File: src/rtl/cmd_ctrl.sv
// cmd_ctrl: host command parser that owns the mux enable mask and pin map.
// Commands arrive as single bytes from the UART receiver; read-back responses are
// streamed LSB byte first into the TX FIFO and honour fifo_full backpressure.
// Writes are assembled in a shadow register and committed in one step, so the mux
// never sees a partially written value.
// Optional build macro CMD_CTRL_ACK_EN: queue 0xA5 after every write commit and
// 0xEE after a payload timeout. Without it, writes and timeouts are silent.

module cmd_ctrl #(
    parameter int unsigned OUTPUT_COUNT   = 16,
    parameter int unsigned SEL_WIDTH      = 2,
    parameter int unsigned TIMEOUT_CYCLES = 4096,
    parameter logic [OUTPUT_COUNT-1:0]           MASK_RESET   = 16'hAA55,
    parameter logic [OUTPUT_COUNT*SEL_WIDTH-1:0] PINMAP_RESET = 32'hAABBCCDD
) (
    input  logic                              clk,
    input  logic                              rst_n,
    input  logic                              rx_valid,
    input  logic [7:0]                        rx_data,
    input  logic                              fifo_full,
    output logic                              fifo_wr_en,
    output logic [7:0]                        fifo_wr_data,
    output logic [OUTPUT_COUNT-1:0]           enabled_out,
    output logic [OUTPUT_COUNT*SEL_WIDTH-1:0] selectors,
    output logic                              busy,
    output logic [7:0]                        err_count
);

    localparam int unsigned MaskW     = OUTPUT_COUNT;
    localparam int unsigned MapW      = OUTPUT_COUNT * SEL_WIDTH;
    localparam int unsigned MaskBytes = MaskW / 8;
    localparam int unsigned MapBytes  = MapW / 8;
    // Shift/shadow registers are sized for the larger of the two registers.
    localparam int unsigned ShW       = (MapW > MaskW) ? MapW : MaskW;
    localparam int unsigned ShBytes   = ShW / 8;
    localparam int unsigned CntW      = $clog2(ShBytes + 1);
    localparam int unsigned TmoW      = (TIMEOUT_CYCLES > 1) ? $clog2(TIMEOUT_CYCLES) : 1;

    localparam logic [CntW-1:0] MaskCnt = CntW'(MaskBytes);
    localparam logic [CntW-1:0] MapCnt  = CntW'(MapBytes);
    localparam logic [CntW-1:0] OneCnt  = CntW'(1);
    localparam logic [TmoW-1:0] TmoLast = TmoW'(TIMEOUT_CYCLES - 1);
    localparam logic [TmoW-1:0] TmoOne  = TmoW'(1);

    localparam logic [7:0] CmdNop      = 8'h00;
    localparam logic [7:0] CmdRdMask   = 8'h01;
    localparam logic [7:0] CmdRdMap    = 8'h02;
    localparam logic [7:0] CmdWrMask   = 8'h03;
    localparam logic [7:0] CmdWrMap    = 8'h04;
`ifdef CMD_CTRL_ACK_EN
    localparam logic [7:0] AckByte     = 8'hA5;
    localparam logic [7:0] TimeoutByte = 8'hEE;
`endif

    typedef enum logic [1:0] {
        StIdle,
        StRxPayload,
        StTxResp
    } state_e;

    state_e            state_q, state_d;
    logic [MaskW-1:0]  mask_q, mask_d;
    logic [MapW-1:0]   map_q, map_d;
    logic [ShW-1:0]    shadow_q, shadow_d;
    logic [ShW-1:0]    tx_shift_q, tx_shift_d;
    logic [CntW-1:0]   tx_cnt_q, tx_cnt_d;
    logic [CntW-1:0]   rx_cnt_q, rx_cnt_d;
    logic [TmoW-1:0]   tmo_q, tmo_d;
    logic              target_map_q, target_map_d;
    logic              wr_en_q, wr_en_d;
    logic [7:0]        wr_data_q, wr_data_d;
    logic [7:0]        err_q, err_d;
    logic              busy_q, busy_d;
    logic              err_inc;

    // Byte slot in the shadow for the next payload byte (LSB byte first).
    logic [CntW-1:0]   total_cnt;
    logic [CntW-1:0]   wr_idx;

    assign total_cnt = target_map_q ? MapCnt : MaskCnt;
    assign wr_idx    = total_cnt - rx_cnt_q;

    // Next-state logic for the command FSM and all datapath registers.
    always_comb begin
        state_d      = state_q;
        mask_d       = mask_q;
        map_d        = map_q;
        shadow_d     = shadow_q;
        tx_shift_d   = tx_shift_q;
        tx_cnt_d     = tx_cnt_q;
        rx_cnt_d     = rx_cnt_q;
        tmo_d        = tmo_q;
        target_map_d = target_map_q;
        wr_en_d      = 1'b0;
        wr_data_d    = wr_data_q;
        err_inc      = 1'b0;

        unique case (state_q)
            StIdle: begin
                if (rx_valid) begin
                    case (rx_data)
                        CmdRdMask: begin
                            tx_shift_d = ShW'(mask_q);
                            tx_cnt_d   = MaskCnt;
                            state_d    = StTxResp;
                        end
                        CmdRdMap: begin
                            tx_shift_d = ShW'(map_q);
                            tx_cnt_d   = MapCnt;
                            state_d    = StTxResp;
                        end
                        CmdWrMask: begin
                            target_map_d = 1'b0;
                            rx_cnt_d     = MaskCnt;
                            tmo_d        = '0;
                            shadow_d     = '0;
                            state_d      = StRxPayload;
                        end
                        CmdWrMap: begin
                            target_map_d = 1'b1;
                            rx_cnt_d     = MapCnt;
                            tmo_d        = '0;
                            shadow_d     = '0;
                            state_d      = StRxPayload;
                        end
                        CmdNop: begin
                        end
                        default: err_inc = 1'b1;
                    endcase
                end
            end

            StRxPayload: begin
                if (rx_cnt_q == '0) begin
                    // Commit cycle: the whole shadow lands in the target at once.
                    if (target_map_q) begin
                        map_d = shadow_q[MapW-1:0];
                    end else begin
                        mask_d = shadow_q[MaskW-1:0];
                    end
                    shadow_d = '0;
                    state_d  = StIdle;
`ifdef CMD_CTRL_ACK_EN
                    tx_shift_d = ShW'(AckByte);
                    tx_cnt_d   = OneCnt;
                    state_d    = StTxResp;
`endif
                end else if (rx_valid) begin
                    for (int unsigned b = 0; b < ShBytes; b++) begin
                        if (CntW'(b) == wr_idx) begin
                            shadow_d[8*b +: 8] = rx_data;
                        end
                    end
                    rx_cnt_d = rx_cnt_q - OneCnt;
                    tmo_d    = '0;
                end else if (tmo_q == TmoLast) begin
                    // Host went quiet mid-payload: drop everything collected so far.
                    shadow_d = '0;
                    rx_cnt_d = '0;
                    tmo_d    = '0;
                    err_inc  = 1'b1;
                    state_d  = StIdle;
`ifdef CMD_CTRL_ACK_EN
                    tx_shift_d = ShW'(TimeoutByte);
                    tx_cnt_d   = OneCnt;
                    state_d    = StTxResp;
`endif
                end else begin
                    tmo_d = tmo_q + TmoOne;
                end
            end

            StTxResp: begin
                // Bytes arriving while a response is streaming are overruns.
                if (rx_valid) begin
                    err_inc = 1'b1;
                end
                if (!fifo_full) begin
                    wr_en_d    = 1'b1;
                    wr_data_d  = tx_shift_q[7:0];
                    tx_shift_d = tx_shift_q >> 8;
                    tx_cnt_d   = tx_cnt_q - OneCnt;
                    if (tx_cnt_q == OneCnt) begin
                        state_d = StIdle;
                    end
                end
            end

            default: state_d = StIdle;
        endcase

        err_d  = (err_inc && (err_q != 8'hFF)) ? err_q + 8'd1 : err_q;
        busy_d = (state_d != StIdle);
    end

    // State and datapath registers; reset aborts any command in flight.
    always_ff @(posedge clk or negedge rst_n) begin
        if (!rst_n) begin
            state_q      <= StIdle;
            mask_q       <= MASK_RESET;
            map_q        <= PINMAP_RESET;
            shadow_q     <= '0;
            tx_shift_q   <= '0;
            tx_cnt_q     <= '0;
            rx_cnt_q     <= '0;
            tmo_q        <= '0;
            target_map_q <= 1'b0;
            wr_en_q      <= 1'b0;
            wr_data_q    <= 8'h00;
            err_q        <= 8'h00;
            busy_q       <= 1'b0;
        end else begin
            state_q      <= state_d;
            mask_q       <= mask_d;
            map_q        <= map_d;
            shadow_q     <= shadow_d;
            tx_shift_q   <= tx_shift_d;
            tx_cnt_q     <= tx_cnt_d;
            rx_cnt_q     <= rx_cnt_d;
            tmo_q        <= tmo_d;
            target_map_q <= target_map_d;
            wr_en_q      <= wr_en_d;
            wr_data_q    <= wr_data_d;
            err_q        <= err_d;
            busy_q       <= busy_d;
        end
    end

    assign fifo_wr_en   = wr_en_q;
    assign fifo_wr_data = wr_data_q;
    assign enabled_out  = mask_q;
    assign selectors    = map_q;
    assign busy         = busy_q;
    assign err_count    = err_q;

endmodule
File: config.mk
export PLATFORM = ihp-sg13g2
export DESIGN_NAME = cmd_ctrl
export DESIGN_NICKNAME = d
export VERILOG_FILES = /design/src/rtl/cmd_ctrl.sv
export SDC_FILE = /design/constraint.sdc
export NUM_CORES = 1
export LEC_CHECK = 0
export ABC_AREA = 1
export BUFFER_PORTS_ARGS = -buffer_cell sg13g2_buf_1
export CAP_MARGIN = 0
export CORE_UTILIZATION = 50
export DETAILED_ROUTE_END_ITERATION = 10
export PLACE_DENSITY_LB_ADDON = 0.15
export SYNTH_ARGS = -nofsm -noshare
export SYNTH_HDL_FRONTEND = slang
export SYNTH_SLANG_ARGS = --single-unit
File: constraint.sdc
create_clock -name clk -period 1.6 [get_ports clk]
set_input_delay 0.16 -clock clk [delete_from_list [all_inputs] [get_ports clk]]
set_output_delay 0.16 -clock clk [all_outputs]
set_load 0.01 [all_outputs]
==> metrics.md, run 1 <==
| Metric | Value |
|---|---|
| Worst hold path type | in2reg |
| Worst Tran Pin Value | 0.3658 ns |
| Most frequent cells in the layout | buf_1, dfrbpq_1, inv_1 |
| ANT cells | 0 |
| Worst EP arrival | 1.85 ns |
| Compound-Gate Fraction of Synth Area | 10.30% |
| Crit-path cells | nand2_2, nor3_2, nand3_1, nor3_2, nand3_1, nor2_2, nand2_2, nand3_1, buf_8, buf_1, nand4_1, nand2_2 |
| RSZ-0062 raised after global routing | yes |
| Tap Cells | 0 |
| First-pass DRT Iterations | 5 |
| Tot GR Track Use | 8.718% |
| IO Port Bufs | 77 |
| Antenna Nets Post-Route | 0 |
| Worst-case clock buffer depth | 3 |
| WL/cell | 25.48 um |
| Net Count, Synth | 787 |
| Final period util | 99.84% |
| CTS Hold Buffers Added | 0 |
| Final Setup Violations | 0 |
| First-pass GRT wire length | 39,460 um |
| WP buf/inv | 2 |
| Largest family of logic cells by synthesized area | simple AND/OR/NAND/NOR gates |
| Cts bufs inserted | 49 |
| Hold WS | 0.08713 ns |
| CTS tree | done |
| Worst EP required | 1.85 ns |
| Yosys cell types | 28 |
| Number of global-route vias before repair | 6,157 |
| Starting density of the core | 50.77% |
| Max incr delay on CP | 0.19 ns |
| Vias | 5,958 |
| CP max stage cell | dfrbpq_2 |
| Dpl ws | -0.05222 ns |
| GPL Wtd Cong | 0.5201 |
| Htree depth | 5 |
| Fmax | 626.0 MHz |
| Failing checks | max-fanout violations |
| DP Wirelength | 19,150 um |
| Die Area | 0.03823 mm^2 |
| XOR/XNOR Fraction of Synth Area | 0.5634% |
| Via-per-instance ratio | 6.043 |
| CTS clk-pin slew, worst paths | 0.03 ns |
| Initial drt markers | 375 |
| Largest net degree at the start of global routing | 17 |
| Skew-Pair Late Insertion Delay | 0.37 ns |
| # IOs | 78 |
| MaxCap Viol Count | 0 |
| Slew headroom | 85.41% |
| Synthesis Warnings | 1 |
| Post-Syn Area per Cell | 16.62 um^2 |
| Gr ovfl total | 0 |
| Die Y | 195.5 um |
| Commonest non-fill, non-tap cell in the layout | buf_1 |
| Max-slew violations | 0 |
| Share of layout cells above drive strength 1 | 17.95% |
| Core ar. | 0.02538 mm^2 |
| Number of fill cells | 1,294 |
| Site row count | 42 |
| Startpoint Class | register |
| Post-Syn Area | 0.01288 mm^2 |
| Proportion of synthesized area in mux cells | 1.268% |
| Final WS setup | 0.002487 ns |
| Synthesis-to-layout area growth | 22.04% |
| Die X | 195.5 um |
| Placed Area | 0.01397 mm^2 |
| Sink Count | 151 |
| Fin area | 0.01572 mm^2 |
| Outcome | complete, but fails checks |
| CP Class | reg2reg |
| Final Hold Viols | 0 |
| PnR Total Power | 11.82 mW |
| Synth Instances | 775 |
| Critical path's top delay family | simple AND/OR/NAND/NOR gates |
| Antenna violations before repair | 0 |
| Final wirelength | 25,130 um |
| Setup Skew | 0.01233 ns |
| Synthesis-stage register bit count | 151 |
| Peak VDD IR | 14.47 mV |
| NumNets Final | 991 |
| Pwr Density | 751.9 mW/mm^2 |
| Drt drc | 0 |
| Simple-gate portion of the synthesized area | 22.55% |
| Critical path peak fanout | 8 |
| Critical Path End Type | register |
| Static leakage | 705.0 nW |
| Min cycle time layout | 1.598 ns |
| Max-fanout violation count | 1 |
| CTS root buf | buf_8 |
| Seq/Total Area, Yosys | 57.43% |
[kinds of logic after synthesis]
group | count (synthesis)
multiplexers | 9
XOR/XNOR | 5
AO/OA/AOI/OAI | 134
flip-flops | 151
buffers and inverters | 151
AND/OR/NAND/NOR | 325
[state kept, by name, summed over array words and instances (netlist names)]
name	count
tx_shift_q	32
fifo_wr_data	8
rx_cnt_q	3
tmo_q	12
enabled_out	16
err_count	8
busy	1
target_map_q	1
state_q	2
tx_cnt_q	3
fifo_wr_en	1
shadow_q	32
selectors	32
[cell type report]
cell class / instances / area (um^2) / share of cell area, %
clock buffer: 49 / 1504 / 9.567
clock inverter: 9 / 48.99 / 0.3116
inverter: 106 / 580.6 / 3.693
multi-input combinational: 473 / 4538 / 28.86
sequential: 151 / 7401 / 47.07
timing repair buffer: 198 / 1649 / 10.49
[worst reg2reg max path: stages (launching register included)]
cell	delay [ns]
dfrbpq_2	0.19
nand2_2	0.07
nor3_2	0.10
nand3_1	0.13
nor3_2	0.12
nand3_1	0.16
nor2_2	0.10
nand2_2	0.08
nand3_1	0.10
buf_8	0.11
buf_1	0.11
nand4_1	0.15
nand2_2	0.06
[per-stage QoR]
step / util [%] / cells / setup TNS (ns)
floorplan: - / 775 / 0
global placement: 55.06 / 919 / -0.03241
detailed placement: 55.06 / 919 / -0.07058
CTS: 61.20 / 978 / 0
global route: 61.95 / 986 / -3.607
finish: 61.95 / 986 / 0
[where the power goes]
part           switching, mW  internal, mW
logic                  0.734         0.500
clock network           1.31          2.98
registers              0.275          6.02
[layer usage]
| metal | global-route usage (%) | up-vias | routed length (um) |
|---|---|---|---|
| Metal5 | 0 | - | 12 |
| Metal4 | 0 | 4 | 520 |
| Metal3 | 14.33 | 110 | 11680 |
| Metal2 | 21.27 | 2760 | 12910 |
| Metal1 | - | 3084 | - |
[worst paths after layout]
check,from,to,slack [ns],cells past startpoint
max,tmo_q[1]$_DFFE_PN0P_,shadow_q[25]$_DFFE_PN0P_,0.002,12
min,rx_valid,state_q[0]$_DFF_PN0_,0.09,3
max reg2reg,tmo_q[1]$_DFFE_PN0P_,shadow_q[25]$_DFFE_PN0P_,0.002,12
min reg2reg,shadow_q[29]$_DFFE_PN0P_,selectors[29]$_DFFE_PN1P_,0.28,1
max in group asynchronous,rst_n,shadow_q[29]$_DFFE_PN0P_,0.95,3
min in group asynchronous,rst_n,selectors[29]$_DFFE_PN1P_,0.16,1
[cells in the mapped netlist, drive strengths merged]
cell    number  share of area, %
nand3b       2              0.20
and2         1             0.070
inv        106               4.5
dfrbpq     151                57
o21ai       58               4.1
a221oi       8              0.90
buf         45               3.4
a22oi       26               2.2
a21oi       36               2.5
nand2b       3              0.21
nor2        73               4.2
or2          1             0.070
mux2         9               1.3
a21o         6              0.59
nor4         4              0.34
xor2         1              0.11
xnor2        4              0.45
nand4       36               3.0
nand3       32               2.3
nand2      147                10
nor3        11              0.89
nor2b       15               1.1
[timing repair]
| item | in CTS | in global routing |
|---|---|---|
| setup buffers | 1 | 8 |
| endpoints found under the setup margin | 2 | 40 |
| gates cloned | 0 | 0 |
| pin swaps | 0 | 15 |
| resized for setup | 0 | 34 |
No activity file was read; power rests on OpenSTA's default activity.
==> inputs of run 2 (changes only) <==
- PLACE_DENSITY: unset -> 0.86
- PLACE_DENSITY_LB_ADDON: 0.15 -> unset
==> run 2 against run 1 <==
The run still ends with max-fanout violations unresolved. Critical endpoint is now shadow_q[21]$_DFFE_PN0P_. Non-clock buffer count grew 3. Critical path type unchanged. Clock power is essentially flat. Total power is essentially flat.
==> metrics.md, run 2 (synthesis gave the netlist of run 1 again) <==
| Metric | Value |
|---|---|
| Outcome | complete, but fails checks |
| Failing checks | max-fanout violations |
| Gr ovfl total | 0 |
| Min cycle time layout | 1.599 ns |
| Die Y | 195.5 um |
| Multi-input gate area | 0.004476 mm^2 |
| Most frequent cells in the layout | buf_1, dfrbpq_1, inv_1 |
| Psw | 2.338 mW |
| Site row count | 42 |
| Die Area | 0.03823 mm^2 |
| Final Hold Viols | 0 |
| Share of layout cells above drive strength 1 | 17.29% |
| Peak VDD IR | 22.68 mV |
| Worst R2R Setup Slack | 0.001 ns |
| Via-per-instance ratio | 6.213 |
| Static leakage | 718.5 nW |
| Setup Skew | 0.01086 ns |
| Largest net degree at the start of global routing | 17 |
| Commonest non-fill, non-tap cell in the layout | buf_1 |
| Tot GR Track Use | 8.996% |
| # IOs | 78 |
| NumNets Final | 994 |
| ANT cells | 0 |
| Slew headroom | 88.52% |
| Final wirelength | 25,890 um |
| Routed Metal2 length | 13,500 um |
| Fin area | 0.01579 mm^2 |
| Startpoint Class | register |
| MaxCap Viol Count | 0 |
| Crit path from | tmo_q[0]$_DFFE_PN0P_ |
| CTS clk-pin slew, worst paths | 0.03 ns |
| Antenna Nets Post-Route | 0 |
| CP Class | reg2reg |
| WL/cell | 26.17 um |
| First-pass GRT wire length | 40,070 um |
| Initial drt markers | 491 |
| Vias | 6,145 |
| Core ar. | 0.02538 mm^2 |
| Starting density of the core | 50.77% |
| FF-to-FF Start | tmo_q[0]$_DFFE_PN0P_ |
| Clock share of power | 36.2% |
| Worst reg2reg path depth | 12 |
| Comb power frac | 10.6% |
| Wire length on Metal3 | 10,750 um |
| IO Port Bufs | 77 |
| Critical Path End Type | register |
| GPL Wtd Cong | 0.5252 |
| DP Wirelength | 18,670 um |
| First-pass DRT Iterations | 4 |
| Register Area | 0.007399 mm^2 |
| Worst hold path type | in2reg |
| Skew-Pair Late Insertion Delay | 0.37 ns |
| Worst EP arrival | 1.84 ns |
| PnR Total Power | 11.83 mW |
| Sink Count | 151 |
| Critical path peak fanout | 6 |
| Power Internal | 9.488 mW |
| Cts bufs inserted | 49 |
| RSZ-0062 raised after global routing | yes |
| Tap Cells | 0 |
| Worst-case clock buffer depth | 3 |
| Final Setup Violations | 0 |
| Synthesis-to-layout area growth | 22.54% |
| Die X | 195.5 um |
| Max-slew violations | 0 |
| Metal4 wire len | 1636 um |
| Final core utilization | 62.21% |
| Final period util | 99.94% |
| Worst Setup EP | shadow_q[21]$_DFFE_PN0P_ |
| Antenna violations before repair | 0 |
| Placed Area | 0.01413 mm^2 |
| Worst Tran Pin Value | 0.2878 ns |
| Flop pwr share | 53.2% |
| Switching Fraction | 19.77% |
| Worst EP required | 1.84 ns |
| Pwr Density | 749.2 mW/mm^2 |
| Capturing point of the worst reg2reg path | shadow_q[21]$_DFFE_PN0P_ |
| Htree depth | 5 |
| Number of fill cells | 1,213 |
| Hold Startpoint | fifo_full |
| Number of global-route vias before repair | 5,931 |
| CTS tree | done |
| Fmax | 625.4 MHz |
| Max-fanout violation count | 1 |
| Drt drc | 0 |
| CTS root buf | buf_8 |
[run 2: cell count changes in the layout (fill, tap and decap cells not counted), sizes merged]
cell and change:
buf +3
[run 2: worst min path at each step]
stage	endpoint	slack [ns]	cells after the start
after floorplan	busy$_DFF_PN0_	0.26	0
after global placement	selectors[23]$_DFFE_PN1P_	0.27	1
after detailed placement	shadow_q[22]$_DFFE_PN0P_	0.28	2
after CTS	tx_cnt_q[0]$_DFFE_PN0P_	0.06	4
after global routing	tx_cnt_q[0]$_DFFE_PN0P_	0.1	4
final	tx_cnt_q[0]$_DFFE_PN0P_	0.10	4
[run 2: stage by stage]
step / cells / setup slack [ns] / hold slack (ns) / setup TNS, ns
floorplan: 775 / 0.1053 / 0.2570 / 0
global placement: 926 / 0.04990 / 0.2739 / 0
detailed placement: 926 / -0.01977 / 0.2812 / -0.01977
CTS: 984 / 0.03208 / 0.06310 / 0
global route: 989 / -0.1014 / 0.09931 / -1.043
finish: 989 / 0.0009712 / 0.1014 / 0
[run 2: final cells by class]
cell class | instances | area share [%]
Clock buffer | 49 | 9.529
Timing Repair Buffer | 201 | 11.26
Multi-Input combinational cell | 473 | 28.36
Sequential cell | 151 | 46.87
Clock inverter | 9 | 0.3103
Inverter | 106 | 3.667
[run 2: what timing repair did]
item / in CTS / in global routing
hold buffers: 0 / 0
resized for setup: 0 / 11
setup endpoints to repair: 0 / 49
setup buffers: 0 / 5
[run 2: power by group through the flow]
stage | clock, mW | sequential, mW | combinational (mW)
finish | 4.28 | 6.29 | 1.25
detailed placement | 0 | 6.32 | 1.20
global route | 4.48 | 6.35 | 1.41
floorplan | 0 | 6.27 | 0.698
global placement | 0 | 6.31 | 1.15
CTS | 4.30 | 6.29 | 1.25
[run 2: worst max-delay path: stages (launching register included)]
cell	delay (ns)
dfrbpq_2	0.19
nand2_2	0.06
nor3_2	0.09
nand3_1	0.13
nor3_2	0.11
nand3_1	0.16
nor2_2	0.11
nand2_2	0.06
nand3_1	0.08
buf_2	0.13
buf_1	0.11
nand4_1	0.17
nand2_2	0.07
[run 2: per-layer routing]
metal | global-route usage [%] | share of wire [%] | up-vias
Metal5 | 0 | 0 | -
Metal4 | 0.5199 | 6.3 | 0
Metal3 | 13.26 | 42 | 248
Metal2 | 23.41 | 52 | 2796
Metal1 | - | - | 3101
==> inputs of run 3 (changes only) <==
- CTS_BUF_LIST: unset -> sg13g2_buf_16
==> run 3 against run 2 <==
The run ends with max-fanout violations, negative setup slack unresolved. Routed wire length rose by 6.1%. Via count rose by 2.0%. Worst setup slack got worse by 0.035 ns. First-iteration DRC count fell by 14%. Sequential cell count did not move. Sequential share of layout area fell by 2.3 points. Cell area rose by 5.3%. Maximum frequency fell by 2.1%. Critical path type unchanged. Highest routed layer is now Metal5. Non-clock buffer count rose by 5. Die area did not move. Core utilization rose by 3.3 points.
==> metrics.md, run 3 (synthesis gave the netlist of run 1 again) <==
| Metric | Value |
|---|---|
| Capturing point of the worst reg2reg path | shadow_q[20]$_DFFE_PN0P_ |
| ANT cells | 0 |
| Startpoint Class | register |
| Max incr delay on CP | 0.19 ns |
| GPL Wtd Cong | 0.5252 |
| Vias | 6,268 |
| RSZ-0062 raised after global routing | yes |
| Routed Metal2 length | 14,150 um |
| MaxCap Viol Count | 0 |
| Max-slew violations | 0 |
| Antenna violations before repair | 0 |
| Gr ovfl total | 0 |
| Antenna Nets Post-Route | 0 |
| Site row count | 42 |
| Worst EP arrival | 1.79 ns |
| Final WS setup | -0.03392 ns |
| Final Setup Violations | 12 |
| Max-fanout violation count | 1 |
| Wire length on Metal3 | 11,300 um |
| Peak VDD IR | 20.50 mV |
| Die Area | 0.03823 mm^2 |
| Worst hold path type | in2reg |
| Hold WS | 0.1847 ns |
| Fmax | 612.0 MHz |
| Htree depth | 5 |
| Sink Count | 151 |
| Tot GR Track Use | 9.544% |
| Initial drt markers | 423 |
| WL/cell | 27.62 um |
| Critical Path End Type | register |
| Static leakage | 707.8 nW |
| Most frequent cells in the layout | buf_1, dfrbpq_1, inv_1 |
| Fin area | 0.01662 mm^2 |
| Setup Skew | 0.003901 ns |
| Placed insts | 926 |
| Worst EP required | 1.76 ns |
| Hold Startpoint | fifo_full |
| PnR Total Power | 13.60 mW |
| CTS Hold Buffers Added | 0 |
| Worst R2R Setup Slack | -0.03 ns |
| First-pass DRT Iterations | 4 |
| Tap Cells | 0 |
| Failing checks | max-fanout violations, negative setup slack |
| Pwr Density | 818.2 mW/mm^2 |
| Final Hold Viols | 0 |
| Dpl ws | -0.01977 ns |
| CP max stage cell | dfrbpq_2 |
| IO Port Bufs | 77 |
| Hold EP | tx_cnt_q[0]$_DFFE_PN0P_ |
| Worst reg2reg path depth | 13 |
| Cts bufs inserted | 49 |
| Final period util | 102.1% |
| Critical path peak fanout | 4 |
| FF-to-FF Start | tmo_q[0]$_DFFE_PN0P_ |
| Starting density of the core | 50.77% |
| Share of layout cells above drive strength 1 | 18.01% |
| Die Y | 195.5 um |
| Final wirelength | 27,450 um |
| DP Wirelength | 18,670 um |
| Outcome | complete, but fails checks |
| Hold Crit Depth | 4 |
| Die X | 195.5 um |
| Min cycle time layout | 1.634 ns |
| Placed Area | 0.01413 mm^2 |
| Skew-Pair Late Insertion Delay | 0.29 ns |
| CTS root buf | buf_16 |
| Synthesis-to-layout area growth | 29.00% |
| CP Class | reg2reg |
| Post-Layout Cell Count | 994 |
| Core ar. | 0.02538 mm^2 |
| Worst-case clock buffer depth | 3 |
| Metal4 wire len | 1999 um |
| Largest net degree at the start of global routing | 17 |
| Drt drc | 0 |
| Worst Tran Pin Value | 0.2686 ns |
| NumNets Final | 999 |
| Via-per-instance ratio | 6.306 |
| Slew headroom | 89.29% |
| CTS clk-pin slew, worst paths | 0.02 ns |
| Crit-path cells | nand2_2, nor3_2, nand3_1, nor3_2, nand3_1, nor2_2, nand2_2, nand3_1, buf_2, buf_8, buf_8, nand4_1, nand2_2 |
| Commonest non-fill, non-tap cell in the layout | buf_1 |
| First-pass GRT wire length | 42,340 um |
| # IOs | 78 |
| CTS tree | done |
| Crit path from | tmo_q[0]$_DFFE_PN0P_ |
| Number of global-route vias before repair | 6,094 |
## run 3: worst max-delay path by stage
| stage | to | slack, ns | cells past startpoint |
|---|---|---|---|
| floorplan | shadow_q[0]$_DFFE_PN0P_ | 0.11 | 13 |
| global placement | tx_shift_q[13]$_DFFE_PN0P_ | 0.05 | 11 |
| detailed placement | tx_shift_q[13]$_DFFE_PN0P_ | -0.02 | 11 |
| CTS | shadow_q[18]$_DFFE_PN0P_ | 0.01 | 13 |
| global route | shadow_q[20]$_DFFE_PN0P_ | -0.18 | 13 |
| finish | shadow_q[20]$_DFFE_PN0P_ | -0.03 | 13 |
## run 3: timing repair
item | 4_1_cts | 5_1_grt
pin swaps | 1 | 14
hold endpoints to repair | 0 | 0
gates resized for setup | 0 | 18
setup buffers | 2 | 9
endpoints found under the setup margin | 1 | 52
## run 3: report_power, final
part | switching (mW) | internal (mW)
sequential | 0.270 | 6.03
clock | 1.59 | 4.45
combinational | 0.761 | 0.498
total | 2.62 | 11.0
## run 3: metrics by stage
stage          util, %  setup TNS (ns)
2_1_floorplan        -               0
3_3_place_gp     55.70               0
3_5_place_dp     55.70        -0.01977
4_1_cts          64.71               0
5_1_grt          65.49          -4.335
6_report         65.49         -0.1961
## run 3: final cells by class
type / instances / area [um^2]
Timing Repair Buffer: 206 / 1882
Inverter: 106 / 577.0
Multi-Input combinational cell: 473 / 4487
Clock inverter: 9 / 48.99
Clock buffer: 49 / 2223
Fill cell: 1080 / 8758
Sequential cell: 151 / 7401
## run 3: per-layer routing
metal / vias up / GRT usage [%] / share of wire (%)
Metal5: - / 0 / 0.0073
Metal4: 2 / 0.6932 / 7.3
Metal3: 272 / 13.86 / 41
Metal2: 2888 / 24.97 / 52
Metal1: 3106 / - / -
## run 3: critical path, delay by kind of cell (launching register included)
kind | cells | cell delay, ns
buffers and inverters | 3 | 0.28
DFF | 1 | 0.19
and+or+nand+nor | 10 | 1.05
